Note: the PDK is modified. The flow below ran on ASAP7 with modified .lib files, in which the cells' delays, pin capacitances and power were randomly rescaled. The results are therefore not those of the original ASAP7. The other PDK files (.lef, .gds, wire RC) are unchanged.

`config.mk`:
```
export PLATFORM = asap7
export DESIGN_NAME = qkd_sifter_param
export DESIGN_NICKNAME = d
export VERILOG_FILES = /design/src/rtl/qkd_sifter_param.sv
export SDC_FILE = /design/constraint.sdc
export NUM_CORES = 2
export LEC_CHECK = 0
export BC_NLDM_LIB_FILES = /design/modified/asap7sc7p5t_AO_RVT_FF_nldm_211120.lib /design/modified/asap7sc7p5t_INVBUF_RVT_FF_nldm_220122.lib /design/modified/asap7sc7p5t_OA_RVT_FF_nldm_211120.lib /design/modified/asap7sc7p5t_SIMPLE_RVT_FF_nldm_211120.lib /design/modified/asap7sc7p5t_SEQ_RVT_FF_nldm_220123.lib
export BUFFER_PORTS_ARGS = -buffer_cell BUFx2_ASAP7_75t_R
export CAP_MARGIN = 20
export CORE_MARGIN = 1.5
export CORE_UTILIZATION = 35
export CORNER = BC
export CTS_BUF_LIST = BUFx4_ASAP7_75t_R BUFx8_ASAP7_75t_R
export DETAILED_ROUTE_END_ITERATION = 8
export GPL_TIMING_DRIVEN = 0
export HOLD_SLACK_MARGIN = 8.0
export PLACE_DENSITY = 0.62
export SKIP_LAST_GASP = 1
export SLEW_MARGIN = 10
export SYNTH_ARGS = -nofsm -noshare
export SYNTH_HDL_FRONTEND = slang
export SYNTH_SLANG_ARGS = --single-unit
```
`constraint.sdc`:
```
# times in ps, capacitances in fF
create_clock -name clk -period 169 [get_ports clk]
set_input_delay 8.45 -clock clk [delete_from_list [all_inputs] [get_ports clk]]
set_output_delay 8.45 -clock clk [all_outputs]
set_load 5 [all_outputs]
```
`src/rtl/qkd_sifter_param.sv`:
```
// QKD basis sifter: keeps raw pairs whose bases match, stores them in key memory, tracks block statistics.
// Optional feature: define QBER_ABORT_EN to abort a block once err_count reaches ERR_LIMIT.
module qkd_sifter_param #(
    parameter int ADDR_W    = 10,
    parameter int KEY_LEN   = 1024,
    parameter int BASIS_W   = 1,
    parameter int ERR_LIMIT = 110
) (
    input  logic               clk,
    input  logic               rst_n,
    input  logic               start,
    input  logic               in_valid,
    output logic               in_ready,
    input  logic [BASIS_W-1:0] alice_basis,
    input  logic [BASIS_W-1:0] bob_basis,
    input  logic               alice_bit,
    input  logic               bob_bit,
    output logic               key_we,
    output logic [ADDR_W-1:0]  key_addr,
    output logic               key_a,
    output logic               key_b,
    input  logic [ADDR_W-1:0]  rd_addr,
    output logic               rd_a,
    output logic               rd_b,
    output logic               busy,
    output logic               done,
    output logic               aborted,
    output logic [ADDR_W:0]    key_count,
    output logic [ADDR_W:0]    err_count,
    output logic [15:0]        disc_count
);

    typedef enum logic [1:0] {IDLE, SIFT, DONE, ABORT} state_t;

    state_t              state_reg;
    logic                in_ready_reg, busy_reg, done_reg, aborted_reg;
    logic                key_we_reg, key_a_reg, key_b_reg;
    logic [ADDR_W-1:0]   key_addr_reg;
    logic [1:0]          rd_data_reg;
    logic [ADDR_W:0]     key_count_reg, err_count_reg;
    logic [15:0]         disc_count_reg;
    logic [1:0]          mem [0:(1<<ADDR_W)-1];

    logic                accept, basis_match, bit_err, hit_len, hit_err;
    logic [ADDR_W:0]     key_count_next, err_count_next;

    // A start in the same cycle as a beat restarts the block and drops the beat.
    assign accept         = in_valid && in_ready_reg && !start;
    assign basis_match    = (alice_basis == bob_basis);
    assign bit_err        = alice_bit ^ bob_bit;
    assign key_count_next = key_count_reg + 1'b1;
    assign err_count_next = err_count_reg + {{ADDR_W{1'b0}}, bit_err};
    assign hit_len        = (int'(key_count_next) == KEY_LEN);

`ifdef QBER_ABORT_EN
    assign hit_err = bit_err && (int'(err_count_next) == ERR_LIMIT);
`else
    logic unused_err_limit;
    assign unused_err_limit = (ERR_LIMIT != 0);
    assign hit_err          = 1'b0;
`endif

    always_ff @(posedge clk or negedge rst_n) begin
        if (!rst_n) begin
            state_reg      <= IDLE;
            in_ready_reg   <= 1'b0;
            busy_reg       <= 1'b0;
            done_reg       <= 1'b0;
            aborted_reg    <= 1'b0;
            key_we_reg     <= 1'b0;
            key_addr_reg   <= '0;
            key_a_reg      <= 1'b0;
            key_b_reg      <= 1'b0;
            key_count_reg  <= '0;
            err_count_reg  <= '0;
            disc_count_reg <= '0;
        end else begin
            key_we_reg <= 1'b0;
            if (start) begin
                state_reg      <= SIFT;
                in_ready_reg   <= 1'b1;
                busy_reg       <= 1'b1;
                done_reg       <= 1'b0;
                aborted_reg    <= 1'b0;
                key_count_reg  <= '0;
                err_count_reg  <= '0;
                disc_count_reg <= '0;
            end else if (accept) begin
                if (basis_match) begin
                    key_we_reg    <= 1'b1;
                    key_addr_reg  <= key_count_reg[ADDR_W-1:0];
                    key_a_reg     <= alice_bit;
                    key_b_reg     <= bob_bit;
                    key_count_reg <= key_count_next;
                    err_count_reg <= err_count_next;
                    // Abort wins over completion when both trigger on the same pair.
                    if (hit_err) begin
                        state_reg    <= ABORT;
                        in_ready_reg <= 1'b0;
                        busy_reg     <= 1'b0;
                        aborted_reg  <= 1'b1;
                    end else if (hit_len) begin
                        state_reg    <= DONE;
                        in_ready_reg <= 1'b0;
                        busy_reg     <= 1'b0;
                        done_reg     <= 1'b1;
                    end
                end else if (disc_count_reg != 16'hFFFF) begin
                    disc_count_reg <= disc_count_reg + 16'd1;
                end
            end
        end
    end

    always_ff @(posedge clk) begin
        if (accept && basis_match)
            mem[key_count_reg[ADDR_W-1:0]] <= {alice_bit, bob_bit};
    end

    // Read-before-write: a same-address read in the write cycle sees the old pair.
    always_ff @(posedge clk or negedge rst_n) begin
        if (!rst_n)
            rd_data_reg <= 2'b00;
        else
            rd_data_reg <= mem[rd_addr];
    end

    assign in_ready   = in_ready_reg;
    assign busy       = busy_reg;
    assign done       = done_reg;
    assign aborted    = aborted_reg;
    assign key_we     = key_we_reg;
    assign key_addr   = key_addr_reg;
    assign key_a      = key_a_reg;
    assign key_b      = key_b_reg;
    assign rd_a       = rd_data_reg[1];
    assign rd_b       = rd_data_reg[0];
    assign key_count  = key_count_reg;
    assign err_count  = err_count_reg;
    assign disc_count = disc_count_reg;

endmodule

```
`asap7_excerpts/config.mk`:
```
# Some lines of asap7/config.mk
# The design's config.mk overrides what is set with ?=.
export DONT_USE_CELLS          = *x1p*_ASAP7* *xp*_ASAP7*
export DONT_USE_CELLS          += SDF* ICG*
export IO_PLACER_H             ?= M4
export IO_PLACER_V             ?= M5
export MIN_ROUTING_LAYER       ?= M2
export MIN_CLK_ROUTING_LAYER   ?= M4
export MAX_ROUTING_LAYER       ?= M7
```
`asap7_excerpts/tech.lef`:
```
# Some lines of asap7/lef/asap7_tech_1x_201209.lef
LAYER M1
  TYPE ROUTING ;
  DIRECTION VERTICAL ;
  PITCH 0.036 ;
  WIDTH 0.018 ;
END M1
LAYER M2
  TYPE ROUTING ;
  DIRECTION HORIZONTAL ;
  WIDTH 0.018 ;
  PITCH 0.045 0.036 ;
END M2
LAYER M3
  TYPE ROUTING ;
  DIRECTION VERTICAL ;
  PITCH 0.036 ;
  WIDTH 0.018 ;
END M3
LAYER M4
  TYPE ROUTING ;
  DIRECTION HORIZONTAL ;
  PITCH 0.048 ;
  WIDTH 0.024 ;
END M4
LAYER M5
  TYPE ROUTING ;
  DIRECTION VERTICAL ;
  PITCH 0.048 ;
  WIDTH 0.024 ;
END M5
LAYER M6
  TYPE ROUTING ;
  DIRECTION HORIZONTAL ;
  PITCH 0.064 ;
  WIDTH 0.032 ;
END M6
LAYER M7
  TYPE ROUTING ;
  DIRECTION VERTICAL ;
  PITCH 0.064 ;
  WIDTH 0.032 ;
  TYPE ROUTING ;
  DIRECTION VERTICAL ;
END M7
# Some lines of asap7/lef/asap7sc7p5t_28_R_1x_220121a.lef
SITE asap7sc7p5t
  CLASS CORE ;
  SIZE 0.054 BY 0.270 ;
END asap7sc7p5t
```
`asap7_excerpts/setRC.tcl`:
```
# Some lines of asap7/setRC.tcl
# Resistance in kohm and capacitance in fF, per um of wire. Final timing uses extracted values instead.
set_layer_rc -layer M2 -resistance 4.62311E-02 -capacitance 1.84542E-01
set_layer_rc -layer M3 -resistance 3.63251E-02 -capacitance 1.53955E-01
set_layer_rc -layer M4 -resistance 2.03083E-02 -capacitance 1.89434E-01
set_layer_rc -layer M5 -resistance 1.93005E-02 -capacitance 1.71593E-01
set_layer_rc -layer M6 -resistance 1.18619E-02 -capacitance 1.76146E-01
set_layer_rc -layer M7 -resistance 1.25311E-02 -capacitance 1.47030E-01
set_wire_rc -signal -resistance 3.23151E-02 -capacitance 1.73323E-01
set_wire_rc -clock -resistance 5.13971E-02 -capacitance 1.44549E-01
```
`asap7_excerpts/modified/cells.lib`:
```
/* modified .lib: these are not the original PDK's values */
/* Excerpt of the modified library that the flow read. Cells: for some kinds of gate, the type with
   the most instances after synthesis. Some cells of the worst setup path after synthesis are
   included. Delay tables are given for some arcs of that path, cut to the rows and columns near its
   slews and loads. Further tables are examples, with their first few index points only. Units and
   nominal conditions, the same in each file, are given once. Other cells, attributes and tables are
   omitted. */
/* /design/modified/asap7sc7p5t_AO_RVT_FF_nldm_211120.lib (modified) */
library (asap7sc7p5t_AO_RVT_FF_nldm_211120) {
  delay_model : table_lookup;
  capacitive_load_unit (1,ff);
  leakage_power_unit : "1pW";
  time_unit : "1ps";
  voltage_unit : "1V";
  nom_voltage : 0.77;
  lu_table_template (delay_template_7x7_x1) {
    variable_1 : input_net_transition;
    variable_2 : total_output_net_capacitance;
  }
  cell (AO21x1_ASAP7_75t_R) {
    area : 0.08748;
    leakage_power () {
      value : 52.4897;
    }
    pin (Y) {
      direction : output;
      function : "(A1 * A2) + (B)";
      max_capacitance : 46.08;
      timing () {
        related_pin : "A2";
        timing_sense : positive_unate;
        timing_type : combinational;
        cell_rise (delay_template_7x7_x1) {
          index_1 ("10, 20, 40");
          index_2 ("1.44, 2.88");
          values ( \
            "9.46378, 11.8657", \
            "10.777, 13.1958", \
            "12.3618, 14.8167" \
          );
        }
      }
    }
    pin (A1) {
      direction : input;
      capacitance : 0.520807;
    }
    pin (A2) {
      direction : input;
      capacitance : 0.532705;
    }
    pin (B) {
      direction : input;
      capacitance : 0.532949;
    }
  }
}
/* /design/modified/asap7sc7p5t_INVBUF_RVT_FF_nldm_220122.lib (modified) */
library (asap7sc7p5t_INVBUF_RVT_FF_nldm_211120) {
  lu_table_template (delay_template_7x7_x1) {
    variable_1 : input_net_transition;
    variable_2 : total_output_net_capacitance;
  }
  cell (BUFx2_ASAP7_75t_R) {
    area : 0.0729;
    leakage_power () {
      value : 99.1556;
    }
    pin (Y) {
      direction : output;
      function : "A";
      max_capacitance : 92.16;
      timing () {
        related_pin : "A";
        timing_sense : positive_unate;
        timing_type : combinational;
        cell_rise (delay_template_7x7_x1) {
          index_1 ("5, 10");
          index_2 ("1.44, 2.88, 5.76");
          values ( \
            "7.44314, 8.78456, 11.1632", \
            "8.3375, 9.6755, 12.0556" \
          );
        }
      }
    }
    pin (A) {
      direction : input;
      capacitance : 0.588583;
    }
  }
  cell (INVx1_ASAP7_75t_R) {
    area : 0.04374;
    leakage_power () {
      value : 45.9888;
    }
    pin (Y) {
      direction : output;
      function : "!A";
      max_capacitance : 46.08;
      timing () {
        related_pin : "A";
        timing_sense : negative_unate;
        timing_type : combinational;
        cell_rise (delay_template_7x7_x1) {
          index_1 ("5, 10, 20");
          index_2 ("0.72, 1.44");
          values ( \
            "3.4492, 4.76071", \
            "4.43076, 5.87751", \
            "5.81985, 7.74158" \
          );
        }
      }
    }
    pin (A) {
      direction : input;
      capacitance : 0.499113;
    }
  }
}
/* /design/modified/asap7sc7p5t_OA_RVT_FF_nldm_211120.lib (modified) */
library (asap7sc7p5t_OA_RVT_FF_nldm_211120) {
  lu_table_template (delay_template_7x7_x1) {
    variable_1 : input_net_transition;
    variable_2 : total_output_net_capacitance;
  }
  power_lut_template (power_template_7x7_x1) {
    variable_1 : input_transition_time;
    variable_2 : total_output_net_capacitance;
  }
  cell (OA21x2_ASAP7_75t_R) {
    area : 0.10206;
    leakage_power () {
      value : 76.9554;
    }
    pin (Y) {
      direction : output;
      function : "(A1 * B) + (A2 * B)";
      max_capacitance : 92.16;
      internal_power () {
        related_pin : "B";
        when : "(!A1 * A2)";
        rise_power (power_template_7x7_x1) {
          index_1 ("5, 10");
          index_2 ("1.44, 2.88");
          values ( \
            "0.232155, 0.242899", \
            "0.225847, 0.235877" \
          );
        }
      }
    }
    pin (A1) {
      direction : input;
      capacitance : 0.544154;
    }
    pin (A2) {
      direction : input;
      capacitance : 0.570671;
    }
    pin (B) {
      direction : input;
      capacitance : 0.559962;
    }
  }
  cell (OAI21x1_ASAP7_75t_R) {
    area : 0.11664;
    pin (Y) {
      direction : output;
      function : "(!A1 * !A2) + (!B)";
      max_capacitance : 46.08;
      timing () {
        related_pin : "A1";
        timing_sense : negative_unate;
        timing_type : combinational;
        cell_rise (delay_template_7x7_x1) {
          index_1 ("5, 10, 20, 40");
          index_2 ("1.44, 2.88, 5.76");
          values ( \
            "4.96082, 6.88844, 10.7087", \
            "5.72801, 7.66152, 11.4662", \
            "7.26674, 9.3379, 13.1736", \
            "9.408, 12.0663, 16.5521" \
          );
        }
      }
    }
    pin (A1) {
      direction : input;
      capacitance : 1.0905;
    }
    pin (A2) {
      direction : input;
      capacitance : 0.94945;
    }
    pin (B) {
      direction : input;
      capacitance : 1.21342;
    }
  }
}
/* /design/modified/asap7sc7p5t_SIMPLE_RVT_FF_nldm_211120.lib (modified) */
library (asap7sc7p5t_SIMPLE_RVT_FF_nldm_250407) {
  lu_table_template (delay_template_7x7) {
    variable_1 : input_net_transition;
    variable_2 : total_output_net_capacitance;
  }
  power_lut_template (power_template_7x7) {
    variable_1 : input_transition_time;
    variable_2 : total_output_net_capacitance;
  }
  cell (AND2x2_ASAP7_75t_R) {
    area : 0.08748;
    cell_leakage_power : 125.204;
    leakage_power () {
      value : 125.204;
    }
    pin (Y) {
      direction : output;
      function : "(A * B)";
      max_capacitance : 92.16;
      timing () {
        related_pin : "B";
        timing_sense : positive_unate;
        timing_type : combinational;
        cell_rise (delay_template_7x7) {
          index_1 ("5, 10");
          index_2 ("1.44, 2.88");
          values ( \
            "7.71288, 9.04392", \
            "8.48392, 9.80919" \
          );
        }
      }
    }
    pin (A) {
      direction : input;
      capacitance : 0.469387;
    }
    pin (B) {
      direction : input;
      capacitance : 0.478919;
    }
  }
  cell (NAND2x1_ASAP7_75t_R) {
    area : 0.08748;
    cell_leakage_power : 100.041;
    leakage_power () {
      value : 100.041;
    }
    pin (Y) {
      direction : output;
      function : "(!A) + (!B)";
      max_capacitance : 46.08;
      timing () {
        related_pin : "A";
        timing_sense : negative_unate;
        timing_type : combinational;
        cell_rise (delay_template_7x7) {
          index_1 ("5, 10, 20");
          index_2 ("0.72, 1.44");
          values ( \
            "4.42032, 5.5616", \
            "5.35457, 6.50267", \
            "7.00775, 8.37381" \
          );
        }
      }
      internal_power () {
        related_pin : "B";
        rise_power (power_template_7x7) {
          index_1 ("5, 10, 20");
          index_2 ("0.72, 1.44");
          values ( \
            "0.3082, 0.336963", \
            "0.281097, 0.306051", \
            "0.271515, 0.286444" \
          );
        }
      }
    }
    pin (A) {
      direction : input;
      capacitance : 1.0574;
    }
    pin (B) {
      direction : input;
      capacitance : 1.05894;
    }
  }
  cell (NOR2x1_ASAP7_75t_R) {
    area : 0.08748;
    cell_leakage_power : 33.0285;
    leakage_power () {
      value : 33.0285;
    }
    pin (Y) {
      direction : output;
      function : "(!A * !B)";
      max_capacitance : 46.08;
      timing () {
        related_pin : "A";
        timing_sense : negative_unate;
        timing_type : combinational;
        cell_rise (delay_template_7x7) {
          index_1 ("5, 10, 20");
          index_2 ("0.72, 1.44, 2.88");
          values ( \
            "5.28561, 6.75721, 9.63547", \
            "6.23502, 7.75359, 10.6463", \
            "7.45817, 9.26872, 12.4829" \
          );
        }
      }
    }
    pin (A) {
      direction : input;
      capacitance : 0.958707;
    }
    pin (B) {
      direction : input;
      capacitance : 0.971687;
    }
  }
  cell (OR2x2_ASAP7_75t_R) {
    area : 0.08748;
    cell_leakage_power : 79.0313;
    leakage_power () {
      value : 79.0313;
    }
    pin (Y) {
      direction : output;
      function : "(A) + (B)";
      max_capacitance : 92.16;
    }
    pin (A) {
      direction : input;
      capacitance : 0.602825;
    }
    pin (B) {
      direction : input;
      capacitance : 0.600644;
    }
  }
  cell (OR5x1_ASAP7_75t_R) {
    area : 0.11664;
    pin (Y) {
      direction : output;
      function : "(A) + (B) + (C) + (D) + (E)";
      max_capacitance : 46.08;
      timing () {
        related_pin : "E";
        timing_sense : positive_unate;
        timing_type : combinational;
        cell_fall (delay_template_7x7) {
          index_1 ("5, 10");
          index_2 ("2.88, 5.76");
          values ( \
            "25.4944, 30.935", \
            "26.0311, 31.4676" \
          );
        }
      }
    }
    pin (A) {
      direction : input;
      capacitance : 0.595707;
    }
    pin (B) {
      direction : input;
      capacitance : 0.548602;
    }
    pin (C) {
      direction : input;
      capacitance : 0.546498;
    }
    pin (D) {
      direction : input;
      capacitance : 0.546924;
    }
    pin (E) {
      direction : input;
      capacitance : 0.589731;
    }
  }
  cell (TIEHIx1_ASAP7_75t_R) {
    area : 0.04374;
    cell_leakage_power : 0.89944;
    leakage_power () {
      value : 0.89944;
    }
    pin (H) {
      direction : output;
      function : "1";
    }
  }
  cell (XNOR2x2_ASAP7_75t_R) {
    area : 0.16038;
    cell_leakage_power : 158.996;
    leakage_power () {
      value : 158.996;
    }
    pin (Y) {
      direction : output;
      function : "(A * B) + (!A * !B)";
      max_capacitance : 92.16;
      timing () {
        related_pin : "B";
        timing_sense : non_unate;
        timing_type : combinational;
        cell_rise (delay_template_7x7) {
          index_1 ("5, 10");
          index_2 ("1.44, 2.88");
          values ( \
            "14.1963, 15.7874", \
            "15.2236, 16.8099" \
          );
        }
      }
    }
    pin (A) {
      direction : input;
      capacitance : 0.800858;
    }
    pin (B) {
      direction : input;
      capacitance : 0.750612;
    }
  }
}
/* /design/modified/asap7sc7p5t_SEQ_RVT_FF_nldm_220123.lib (modified) */
library (asap7sc7p5t_SEQ_RVT_FF_nldm_220123) {
  lu_table_template (delay_template_7x7) {
    variable_1 : input_net_transition;
    variable_2 : total_output_net_capacitance;
  }
  power_lut_template (passive_power_template_7x1) {
    variable_1 : input_transition_time;
  }
  cell (DFFASRHQNx1_ASAP7_75t_R) {
    area : 0.37908;
    pin (QN) {
      direction : output;
      function : "IQN";
      max_capacitance : 46.08;
      timing () {
        related_pin : "CLK";
        timing_sense : non_unate;
        timing_type : rising_edge;
        cell_fall (delay_template_7x7) {
          index_1 ("5, 10, 20");
          index_2 ("2.88, 5.76, 11.52");
          values ( \
            "31.3269, 37.7812, 48.1902", \
            "32.3573, 38.8097, 49.2183", \
            "34.2364, 40.6891, 51.0959" \
          );
        }
      }
    }
    pin (CLK) {
      direction : input;
      capacitance : 0.362269;
    }
    pin (D) {
      direction : input;
      capacitance : 0.448869;
    }
    pin (RESETN) {
      direction : input;
      capacitance : 0.578094;
    }
    pin (SETN) {
      direction : input;
      capacitance : 0.838411;
    }
    ff (IQN,IQNN) {
      clear : "!SETN";
      clocked_on : "CLK";
      next_state : "!D";
      preset : "!RESETN";
    }
  }
  cell (DFFHQNx1_ASAP7_75t_R) {
    area : 0.2916;
    leakage_power () {
      value : 102.475;
    }
    pin (QN) {
      direction : output;
      function : "IQN";
      max_capacitance : 46.08;
    }
    pin (CLK) {
      direction : input;
      capacitance : 0.375847;
      internal_power () {
        when : "(!D * !QN)";
        fall_power (passive_power_template_7x1) {
          index_1 ("5, 10");
          values ( \
            "0.737237, 0.731286" \
          );
        }
      }
    }
    pin (D) {
      direction : input;
      capacitance : 0.447372;
    }
    ff (IQN,IQNN) {
      clocked_on : "CLK";
      next_state : "!D";
    }
  }
}
```
(results with the modified .lib)
==> Use of the excerpt's cells after synthesis <==
{ "synth_cell_usage": {"columns": ["cell_type", "count", "area_um2"], "rows": [
  ["NAND2x1", 2331, 203.916],
  ["DFFHQNx1", 2048, 597.197],
  ["OA21x2", 1641, 167.480],
  ["BUFx2", 907, 66.120],
  ["OR2x2", 859, 75.145],
  ["AO21x1", 802, 70.159],
  ["INVx1", 590, 25.807],
  ["NOR2x1", 459, 40.153],
  ["AND2x2", 213, 18.633],
  ["OAI21x1", 146, 17.029],
  ["DFFASRHQNx1", 55, 20.849],
  ["XNOR2x2", 12, 1.925],
  ["OR5x1", 3, 0.350],
  ["TIEHIx1", 1, 0.044],
  ["types not in the excerpt (32)", 1744, 205.272],
  ["total", 11811, 1510.080]
]} }

==> Cell delays on the worst setup path before layout <==
No wires, ideal clock.
{ "synth_launch": {"path_type": "reg-to-reg", "launch_clk_at_ps": 0.0} }
{ "synth_arcs": {"columns": ["cell_type", "pins", "edges", "input_slew_ps", "output_load_fF", "cell_delay_ps", "t_out_ps"], "rows": [
  ["DFFASRHQNx1", "CLK->QN", "rise->fall", 0.0, 2.90, 30.3, 30.3],
  ["OR5x1", "C->Y", "fall->fall", 18.1, 0.59, 20.2, 50.5],
  ["OR5x1", "E->Y", "fall->fall", 6.8, 3.33, 26.5, 77.1],
  ["OAI21x1", "A1->Y", "fall->rise", 15.8, 3.43, 9.4, 86.5],
  ["AO21x1", "A2->Y", "rise->rise", 13.9, 2.37, 11.5, 98.0],
  ["OR4x1", "D->Y", "rise->rise", 10.1, 2.87, 12.1, 110.1],
  ["OR3x1", "C->Y", "rise->rise", 12.5, 2.17, 10.9, 121.0],
  ["OR2x2", "B->Y", "rise->rise", 9.7, 2.21, 10.4, 131.4],
  ["XNOR2x2", "B->Y", "rise->rise", 6.5, 0.48, 13.5, 144.9],
  ["AND2x2", "B->Y", "rise->rise", 4.5, 0.45, 6.7, 151.6]
]} }
{ "synth_capture": {"t_arrival_ps": 151.6, "t_required_ps": 159.4, "slack_ps": 7.8} }

(results with the modified .lib)
==> impl_results.md <==
* Status: complete, but fails checks
* Violated checks: setup timing
* CTS Sinks at approximately 2100
* GRT Util Overall at 0.2015
* Hold WC Path Type: in -> async
* Clock transition at path regs at ~7 ps
* Post-route ant nets at 0
* Global routing usage on M3 at 0.3497
* Clock Latency Late Sink at 65 ps
* Vias/cell at 10.45
* Detailed Route Iter0 Violations at about 4200
* Total congestion overflow at 0
* CP Max Fanout at 10
* Synthesized area at 1510 sq um
* Critical path class: in -> reg
* Final WL at 84780 um
* DRT Pass-1 Iters at 6
* Multi-input logic area at 825.4 sq um
* Total power at 37230 uW
* Number of I/O port buffers at 67
* HPWL after DPL at 55020 um
* CTS tree: done
* Reg area at a little over 600 sq um
* Crit end category: flop
* Power share of the combinational group at 0.148
* Die ar. at 4717 sq um
* Ys Warns at 1
* Critical path required time at ~220 ps
* Site Rows at 242
* Yosys top cell by area: DFFHQNx1
* Fmax at 4.765 GHz
* Ports at 75
* Sequential share of power at 0.532
* Setup ws final at -40.86 ps
* # diodes at 0
* Placeable Area at 4290 sq um
* Sw Share at 0.2663
* Critical Path Start Type: primary input
* Peak VDD IR at a little under 9 mV
* Data arrival, critical path at 264 ps
* Flops & latches, synth at 2103
* First-pass GRT wire length at 101100 um
* Routability cong. at 0.7560
* GRT busiest layer: M2
* Filler cells at just over 20000
* Post-Synthesis Cells at 11811
* Area share of the largest cell type after synthesis at 0.3955
* Seq/Total Area, Yosys at 0.4093
* DR vias at 140995
* Die H at 68.68 um
* Commonest cells in the synthesized netlist: NAND2x1, DFFHQNx1, OA21x2, BUFx2, OR2x2
* Slew Limit Fails at 0
* Die Span X at 68.68 um
* Placed cell areas at approximately 1500 sq um
* Finished Cell Area at around 1700 sq um
* Crit share post-route at 1.242
* Synth area leaders: DFFHQNx1, NAND2x1, OA21x2
* NetSw at 9912 uW
* Starting Density at 0.3520
* DRC viols at 0
* Share of cells above drive strength 1 at 0.4278
* Max Cap Viol at 0
* Synth Area per Inst at 0.1279 sq um
* Final hold viol count at 0
* Avg WL per Cell at 6.285 um
* Internal at 27310 uW
* Final Net Count at 12621
* Layout area overhead at 11.75%
* Setup TNS at -9984 ps
* H-tree Lvls at 4
* Fin Clk Skew at 5.731 ps
* Vias in the first global route at 101107
* Worst Tran Pin Value at 206.3 ps
* Setup violations, final at approximately 1400
* GR Util M2 at 0.3682
* LEAKAGE at 1.148 uW
* RSZ-0062 raised after global routing: true
* Yosys cell types at 46
* Largest net degree at the start of global routing at 56
* PwrDens at 22060 nW/um^2
* Most frequent cell after synthesis: NAND2x1
* M4 Use GR at 0.1821
* Clock share of power at 0.320
* Fraction of registers with async set/reset at 0.02615
* CTS Root Cell: BUFx8
* Num CTS Buffers at 215
* Minimum clock period at 209.9 ps
* Post-synth top flop: DFFHQNx1
* Worst relative slew slack at 0.3553
* Clk buf depth at 4
* Number of flip-flops in the largest register at just over 2000
## kinds of logic after synthesis
| logic type | Yosys count | synth area share |
|---|---|---|
| and+or+nand+nor | 4561 | 0.2672 |
| AOI/OAI and AO/OA | 3613 | 0.2599 |
| DFF | 2103 | 0.4093 |
| buffers and inverters | 1518 | 0.06209 |
| xor gates and xnor gates | 14 | 0.001497 |
| other | 2 | 0.00005793 |
## layout make-up
cell class / instances / area share
inverter: 593 / 0.01549
tie: 56 / 0.001452
clock inverter: 110 / 0.003482
buffer: 900 / 0.04797
clock buffer: 266 / 0.02551
sequential: 2103 / 0.3662
multi-input combinational: 8188 / 0.4891
timing repair buffer: 546 / 0.03815
tap: 728 / 0.01258
## timing repair
item                                    in CTS  in global routing
endpoints found under the setup margin    1874               1339
pin swaps                                   78                199
cloned                                       2                 20
endpoints found under the hold margin     1634                  0
setup buffers                               70                298
resized for setup                          401                801
hold buffers                                96                  0
## critical path, cell delays in order
cell and delay [ps]:
BUFx2 10, BUFx3 14, BUFx2 21, BUFx3 21, BUFx2 19, OA211x2 28, AOI211x1 7, OA221x2 10
AO21x1 10, AOI221x1 13, AOI22x1 13, AO31x2 10, OA31x2 10
## routing by layer
layer / share of wire / wire length [um]
M6: 0.012 / 1058
M5: 0.098 / 8300
M2: 0.25 / 21590
M3: 0.40 / 33550
M4: 0.24 / 20180
M7: 0.0011 / 90
## cells in the final DEF, fill, tap and decap left out, types with 89 or more instances in the layout
master	instances
AND2x2	213
OA21x2	1641
AND4x1	156
NOR2x1	398
OAI21x1	146
BUFx8	218
DFFHQNx1	2048
OR2x2	637
OA211x2	644
INVx1	650
OR3x1	224
BUFx3	225
NAND2x1	2287
AOI211x1	160
OR4x1	89
BUFx2	902
AND3x1	126
AO21x1	802
BUFx6f	166
BUFx12f	121
OR2x6	222
## final timing paths
kind	from	cells after the start	slack, ps	to
worst max register to register	busy	11	-23	mem[126][0]
worst max-delay path	rd_addr[1]	13	-41	rd_data_reg[0]
min in group clk	rd_addr[9]	12	22	rd_data_reg[1]
worst min-delay path	rst_n	11	19	err_count[8]
worst min register to register	mem[648][0]	1	23	mem[648][0]
max in group asynchronous	rst_n	11	115	rd_data_reg[1]
## power by group through the flow
| stage | logic (uW) | clock network, uW | registers (uW) |
|---|---|---|---|
| 6_report | 5510 | 11900 | 19800 |
| 5_1_grt | 5290 | 12100 | 19800 |
| 4_1_cts | 4990 | 11500 | 19800 |
| 3_5_place_dp | 4910 | 0 | 20200 |
| 3_3_place_gp | 4910 | 0 | 20200 |
| 2_1_floorplan | 3160 | 0 | 20100 |
## per-stage QoR
| stage | instances | util | hold WS, ps | setup WS, ps |
|---|---|---|---|---|
| global route | 13490 | 0.3933 | 17.63 | -19.21 |
| detailed placement | 12660 | 0.3586 | 22.86 | -92.42 |
| finish | 13490 | 0.3933 | 18.52 | -40.86 |
| global placement | 12660 | 0.3586 | 22.61 | -92.63 |
| CTS | 13199 | 0.3773 | 8.101 | -6.583 |
| floorplan | 11865 | - | -2.875 | 7.818 |
No activity file was read; power rests on OpenSTA's default activity.
